[config.mk]
export PLATFORM = asap7
export DESIGN_NAME = timer_input_ctrl
export DESIGN_NICKNAME = d
export VERILOG_FILES = /design/src/rtl/timer_input_ctrl.sv
export SDC_FILE = /design/constraint.sdc
export NUM_CORES = 1
export LEC_CHECK = 0
export BUFFER_PORTS_ARGS = -buffer_cell BUFx4_ASAP7_75t_R
export CAP_MARGIN = 10
export CORE_MARGIN = 1.5
export CORE_UTILIZATION = 56
export CORNER = WC
export CTS_BUF_LIST = BUFx16f_ASAP7_75t_R
export DETAILED_ROUTE_END_ITERATION = 16
export PLACE_DENSITY_LB_ADDON = 0.12
export SYNTH_ARGS = -nofsm -noshare
export SYNTH_HDL_FRONTEND = slang
export SYNTH_HIERARCHICAL = 1
export SYNTH_MINIMUM_KEEP_SIZE = 0
export SYNTH_SLANG_ARGS = --single-unit
[constraint.sdc]
# times in ps, capacitances in fF
create_clock -name clkin -period 440 [get_ports clkin]
set_input_delay 44 -clock clkin [delete_from_list [all_inputs] [get_ports clkin]]
set_output_delay 44 -clock clkin [all_outputs]
set_load 1 [all_outputs]
[src/rtl/timer_input_ctrl.sv]
// Input conditioning and 1 Hz timebase for the two-digit countdown timer:
// synchronizes/debounces the pause button and preset switch, and divides clkin into tick.

module timer_input_debounce #(
  parameter int unsigned DEBOUNCE_CYCLES = 500000,
  parameter logic        RST_VAL         = 1'b0
) (
  input  logic clkin,
  input  logic reset,
  input  logic din,
  output logic level
);

  localparam int unsigned DB_W = (DEBOUNCE_CYCLES > 2) ? $clog2(DEBOUNCE_CYCLES) : 1;
  localparam logic [DB_W-1:0] DB_LAST = DB_W'(DEBOUNCE_CYCLES - 1);

  logic            sync1;
  logic            sync2;
  logic [DB_W-1:0] cnt;

  // Two-flop synchronizer followed by a level that only moves after a full stable run.
  always_ff @(posedge clkin or negedge reset) begin
    if (!reset) begin
      sync1 <= RST_VAL;
      sync2 <= RST_VAL;
      level <= RST_VAL;
      cnt   <= '0;
    end else begin
      sync1 <= din;
      sync2 <= sync1;
      if (sync2 == level) begin
        cnt <= '0;
      end else if (cnt == DB_LAST) begin
        level <= sync2;
        cnt   <= '0;
      end else begin
        cnt <= cnt + DB_W'(1);
      end
    end
  end

endmodule

module timer_input_ctrl #(
  parameter int unsigned TICK_DIV        = 50000000,
  parameter int unsigned DEBOUNCE_CYCLES = 500000
) (
  input  logic clkin,
  input  logic reset,
  input  logic pause_n,
  input  logic s,
  output logic tick,
  output logic paused,
  output logic pause_pulse,
  output logic s_db,
  output logic preset_load
);

  localparam int unsigned TD_W = (TICK_DIV > 2) ? $clog2(TICK_DIV) : 1;
  localparam logic [TD_W-1:0] TD_LAST = TD_W'(TICK_DIV - 1);

  logic            pause_db;
  logic            pause_db_d;
  logic            s_db_d;
  logic [TD_W-1:0] div_cnt;
  logic            pause_fall_c;
  logic            s_chg_c;

  timer_input_debounce #(
    .DEBOUNCE_CYCLES(DEBOUNCE_CYCLES),
    .RST_VAL        (1'b1)
  ) u_pause_db (
    .clkin(clkin),
    .reset(reset),
    .din  (pause_n),
    .level(pause_db)
  );

  timer_input_debounce #(
    .DEBOUNCE_CYCLES(DEBOUNCE_CYCLES),
    .RST_VAL        (1'b0)
  ) u_s_db (
    .clkin(clkin),
    .reset(reset),
    .din  (s),
    .level(s_db)
  );

  assign pause_fall_c = pause_db_d & ~pause_db;
  assign s_chg_c      = s_db_d ^ s_db;

  // Edge strobes, pause toggle and prescaler; the prescaler sees paused from before the edge.
  always_ff @(posedge clkin or negedge reset) begin
    if (!reset) begin
      pause_db_d  <= 1'b1;
      s_db_d      <= 1'b0;
      pause_pulse <= 1'b0;
      paused      <= 1'b0;
      preset_load <= 1'b0;
      div_cnt     <= '0;
      tick        <= 1'b0;
    end else begin
      pause_db_d  <= pause_db;
      s_db_d      <= s_db;
      pause_pulse <= pause_fall_c;
      paused      <= paused ^ pause_fall_c;
      preset_load <= s_chg_c;
      if (s_chg_c) begin
        div_cnt <= '0;
        tick    <= 1'b0;
      end else if (paused) begin
        tick <= 1'b0;
      end else if (div_cnt == TD_LAST) begin
        div_cnt <= '0;
        tick    <= 1'b1;
      end else begin
        div_cnt <= div_cnt + TD_W'(1);
        tick    <= 1'b0;
      end
    end
  end

endmodule

==> results of run 1 <==
[per-stage QoR]
stage	setup WS (ps)	instance area, um2	hold WS (ps)	TNS (ps)
after floorplan	-15.1	60.1	1.16	-18.2
after global placement	6.18	64.5	62.6	0
after detailed placement	1.30	64.5	62.8	0
after CTS	0.0576	68.0	18.1	0
after global routing	-6.42	68.1	16.9	-6.42
final	0.204	68.1	19.2	0
[metal layers]
metal / wire length (um) / up-vias / track usage [%] / share of wire, %
M1: - / 1365 / - / -
M2: 345 / 2062 / 16.3 / 39
M3: 451 / 142 / 13.8 / 51
M4: 67 / 15 / 1.34 / 7.6
M5: 16 / 0 / 2.28 / 1.8
M6: 0 / 0 / 0 / 0
M7: 0 / - / 0 / 0
[power by group through the flow]
stage | logic (mW) | registers (mW) | clock network, mW
floorplan | 0.00809 | 0.0979 | 0
global placement | 0.0135 | 0.0975 | 0
detailed placement | 0.0136 | 0.0975 | 0
CTS | 0.0138 | 0.0959 | 0.182
global route | 0.0150 | 0.0959 | 0.187
finish | 0.0139 | 0.0959 | 0.180
[Yosys cell counts (3+ instances only)]
master and n:
NOR2x1 4, INVx1 15, OR5x1 7, BUFx2 7, OR4x1 14, AND3x2 3
AND3x1 21, OR2x2 19, AND2x2 27, DFFASRHQNx1 76, XOR2x2 23, TIEHIx1 3
OR5x2 4, NAND2x1 15, OR4x2 5, OAI21x1 30, BUFx6f 10, XNOR2x2 3
OA211x2 12, OA21x2 6, OR3x1 23, AOI21x1 4
[sequential cells by signal (all words and copies together), names as in the netlist]
register and cells:
u_pause_db/level 1, u_pause_db/sync2 1, paused 1, pause_pulse 1, u_pause_db/sync1 1, u_s_db/sync2 1, u_pause_db/cnt 19, u_s_db/sync1 1
div_cnt 26, preset_load 1, u_s_db/cnt 19, s_db_d 1, u_s_db/level 1, pause_db_d 1, tick 1
[worst max-delay path, stage by stage (launching register included)]
cell         delay, ps
DFFASRHQNx1         98
OR4x1               77
OR4x2               81
OR4x1               67
XOR2x2              56
AND2x4              26
[cells by family after synthesis]
kind of cell | count (synthesis) | synth area share, %
buffers and inverters | 34 | 4.87
other | 3 | 0.231
xor gates and xnor gates | 28 | 7.94
AOI/OAI and AO/OA | 56 | 11.8
DFF | 76 | 50.6
and+or+nand+nor | 148 | 24.6
[timing repair]
action	CTS	global route
pin swaps	1	2
setup endpoints to repair	1	2
cloned	0	0
gates resized for setup	0	1
hold buffers	2	0
endpoints found under the hold margin	2	0
setup buffers	1	1
[worst min-delay path by stage]
stage,start,end,cells past startpoint
after floorplan,reset,pause_db_d,0
after global placement,pause_n,u_pause_db/sync1,1
after detailed placement,pause_n,u_pause_db/sync1,1
after CTS,pause_n,u_pause_db/sync1,2
after global routing,s,u_s_db/sync1,2
final,s,u_s_db/sync1,2
[cell type report]
type                    instances  share of cell area (%)
flip-flops and latches         76                    42.3
multi-input cells             232                    37.0
repair buffers                 59                    6.85
tie cells                      76                    4.88
clock buffers                   9                    4.24
well taps                      72                    3.08
inverters                      16                    1.05
clock inverters                 6                   0.599
==> impl_metrics.toml, run 1 <==
[setup_path]
regToRegStartpoint = "div_cnt[5]"
r2r.worst_path.cells = 5
worstPathMaxFanout = 4
regToRegSetupSlack_ps = 0.2
crit_path_start = "div_cnt[5]"
worstPathRequired_ps = 471
start_kind = "register"
worstReg2RegEnd = "div_cnt[23]"
cp-end-kind = "register"
worstSetupPathType = "reg2reg"
crit_end = "div_cnt[23]"
arrival_ps = 471

[cts]
cts_root_buf = "BUFx16f"
numCtsBuffers = 9
path_clk_slew_ps = 15
clock_sinks = 76
cts_tree = "done"
clock_latency_ps = 65
htreeDepth = 3
cts_buffer_depth = 2

[drt]
first_pass_iters = 3
drtAntennaViolNets = 0
via_count = 3584
drc = 0
via_per_inst = 6.56
wire_per_inst_um = 1.61
finalWirelength_um = 880
first_iter_violations = 129

[floorplanning]
die_w_um = 13.1
dieArea_um2 = 171
die_h_um = 13.1
core_um2 = 97.6
start_util_pct = 58.3
ios = 9
num_rows = 36

[finish]
n_fill_cell = 483
postLayoutCoreUtil_pct = 69.8
multi_input_area_um2 = 25.2
layout_common_cells = "DFFASRHQNx1, TIEHIx1, BUFx2"
stdcell_count = 546
area_growth_syn_to_layout_pct = 19.7
nets = 474
layout-drive-gt1-share_pct = 38.4
regArea_um2 = 28.8
diodes = 0

[min_path]
hp-class = "in2reg"

[power_and_ir_drop]
comb_power_share_pct = 4.8
internal-power_mw = 0.212
ir_drop_mv = 2.31
clkPwrFrac_pct = 62.1
power_density_nw_per_um2 = 4250
p_sw_mw = 0.0768
p_sw_share_pct = 26.5
power_leakage_nw = 774
pwr-share-seq_pct = 33.1
totalPowerFinal_mw = 0.289

[sta]
finalMaxSlewViolations = 0
worst_slew_pin_slew_ps = 211
fmax_mhz = 2270
timing.final.crit_period_ps = 440
grt_setup_unrepaired = "yes"
setup_viol = 0
fin_crit_sh_pct = 100
max_slew_margin_pct = 34.2
fin_skew_ps = 4.98
finalHoldViolCount = 0

[outcome]
status = "completed"

[placement]
dp.cells = 527
hpwl_um = 645
gp_congestion = 0.508
io_buffers = 8

[synthesis]
yosysTopAreaCell = "DFFASRHQNx1"
yosys_register_bits = 76
synthCells = 345
synth_top_cell_area_share_pct = 50.6
async_flop_share_pct = 100
syn_avg_cell_area_um2 = 0.165
synth-warning-count = 34
ys_seq_area_share_pct = 50.6
synth_flop_cell = "DFFASRHQNx1"
synth_area_leaders = "DFFASRHQNx1, XOR2x2, OAI21x1"
synth_area_um2 = 56.9
ys_types = 33

[grt]
grt_pass1_vias = 3404
grt_max_degree = 59
grt_usage_pct = 6.87
grt_pass1_wl_mm = 1.54
gr-total-overflow = 0

[run]
cap_viol_max_count = 0
Note: power is estimated with default switching activity, not from simulation.
==> run 2, diff against run 1 <==
--- a/config.mk
+++ b/config.mk
@@ -5,13 +5,14 @@
 export SDC_FILE = /design/constraint.sdc
 export NUM_CORES = 1
 export LEC_CHECK = 0
-export BUFFER_PORTS_ARGS = -buffer_cell BUFx4_ASAP7_75t_R
+export BUFFER_PORTS_ARGS = -buffer_cell BUFx2_ASAP7_75t_R
 export CAP_MARGIN = 10
 export CORE_MARGIN = 1.5
 export CORE_UTILIZATION = 56
 export CORNER = WC
 export CTS_BUF_LIST = BUFx16f_ASAP7_75t_R
 export DETAILED_ROUTE_END_ITERATION = 16
+export HOLD_SLACK_MARGIN = 12.0
 export PLACE_DENSITY_LB_ADDON = 0.12
 export SYNTH_ARGS = -nofsm -noshare
 export SYNTH_HDL_FRONTEND = slang
==> run 2 against run 1 <==
Flip-flop and latch count unchanged. Utilization about the same. Worst hold slack improved by 8.1 ps. Clock skew is 0.40 ps lower. Setup slack better by 6.1 ps. Combinational power barely moved. Fmax is 1.4% higher. Wire length down 1.1%. Non-clock buffer count rose by 3. Critical path depth unchanged. Critical endpoint unchanged. Largest cell class unchanged.
==> impl_metrics.toml, run 2 (synthesized netlist as in run 1, its figures left out) <==
[finish]
largest_registers = "div_cnt (26), u_pause_db/cnt (19), u_s_db/cnt (19)"
diodes = 0
layout_common_cells = "DFFASRHQNx1, TIEHIx1, BUFx2"
nets = 477
layout-drive-gt1-share_pct = 39.0
largest_reg_flops = 26
area_growth_syn_to_layout_pct = 19.6
largest_register = "div_cnt"
stdcell_count = 549

[cts]
cts_tree = "done"
cts_buffer_depth = 2
numCtsBuffers = 9
path_clk_slew_ps = 16
clock_sinks = 76
cts_root_buf = "BUFx16f"
htreeDepth = 3
clock_latency_ps = 64

[setup_path]
r2r.worst_path.cells = 5
regToRegStartpoint = "div_cnt[5]"
crit_end = "div_cnt[23]"
start_kind = "register"
cp-end-kind = "register"
crit_path_start = "div_cnt[5]"
regToRegSetupSlack_ps = 6
worstReg2RegEnd = "div_cnt[23]"
worstPathRequired_ps = 471
worstPathMaxFanout = 4
worstSetupPathType = "reg2reg"
arrival_ps = 465

[grt]
grt_usage_pct = 6.63
grt_pass1_vias = 3267
grt_use_m2_pct = 15.3
gr-total-overflow = 0
top_usage_layer = "M2"
use_m3_pct = 13.5
grt_max_degree = 43
grt_pass1_wl_mm = 1.48
grt_use_m4_pct = 1.39

[sta]
fin_hold_ws_ps = 27.3
worst_slew_pin_slew_ps = 170
fin_skew_ps = 4.59
setup_viol = 0
fmax_mhz = 2310
fin_crit_sh_pct = 98.6
finalHoldViolCount = 0
max_slew_margin_pct = 46.9
timing.final.crit_period_ps = 434
finalMaxSlewViolations = 0
fin_setup_tns_ps = 0
grt_setup_unrepaired = "yes"

[floorplanning]
num_rows = 36
core_um2 = 97.6
ios = 9
start_util_pct = 58.3
dieArea_um2 = 171
die_w_um = 13.1
die_h_um = 13.1

[drt]
wire_per_inst_um = 1.58
via_count = 3606
first_iter_violations = 99
finalWirelength_um = 870
first_pass_iters = 2
via_per_inst = 6.57
drc = 0
drtAntennaViolNets = 0

[power_and_ir_drop]
power_density_nw_per_um2 = 4230
ir_drop_mv = 2.67
power_leakage_nw = 765

[outcome]
status = "completed"

[placement]
dp.cells = 525
gp_congestion = 0.512
io_buffers = 8
hpwl_um = 638

[run]
cap_viol_max_count = 0

[min_path]
hp-class = "in2async"
run 2: changes by cell type in the layout (fill, tap and decap cells not counted), sizes merged:
cell	delta
BUF	+3
run 2: worst min-delay path by stage:
stage	from	to
6_report	reset	u_pause_db/cnt[16]
3_3_place_gp	s	u_s_db/sync1
2_1_floorplan	reset	pause_db_d
3_5_place_dp	s	u_s_db/sync1
4_1_cts	reset	u_pause_db/cnt[16]
5_1_grt	reset	u_pause_db/cnt[16]
run 2: worst max-delay path: stages (launching register included):
cell,delay (ps)
DFFASRHQNx1,96
OR4x1,72
OR4x2,81
OR4x1,69
XOR2x2,54
AND2x4,26
run 2: layer usage:
layer / vias to the layer above / routed length, um / share of wire, %
M3: 174 / 445 / 51
M7: - / 0 / 0
M4: 16 / 56 / 6.4
M2: 2047 / 348 / 40
M6: 0 / 0 / 0
M5: 0 / 19 / 2.2
M1: 1369 / - / -
run 2: area by class of cell:
cell class / instances / area [um2]
fillers: 494 / 29.6
flip-flops and latches: 76 / 28.8
multi-input cells: 232 / 25.2
repair buffers: 62 / 4.65
tie cells: 76 / 3.32
clock buffers: 9 / 2.89
well taps: 72 / 2.10
inverters: 16 / 0.714
clock inverters: 6 / 0.394
run 2: timing repair:
item,CTS,global route
endpoints found under the hold margin,25,0
pin swaps,2,6
hold buffers,5,0
gates resized for setup,0,1
setup buffers,3,1
endpoints found under the setup margin,2,2
run 2: power breakdown:
group | switching, mW | total, mW | internal (mW) | leakage, nW
combinational | 0.00946 | 0.0141 | 0.00412 | 551
clock | 0.0652 | 0.178 | 0.113 | 69.0
sequential | 0.00112 | 0.0959 | 0.0947 | 145
run 2: stage by stage:
step	worst slack, ps	total power [mW]	utilization (%)	instance area, um2
final	6.27	0.288	69.7	68.1
after CTS	7.19	0.290	69.6	68.0
after global routing	-1.03	0.296	69.7	68.1
after floorplan	-15.1	0.106	-	60.1
after detailed placement	-7.10	0.111	65.7	64.1
after global placement	-4.19	0.111	65.7	64.1
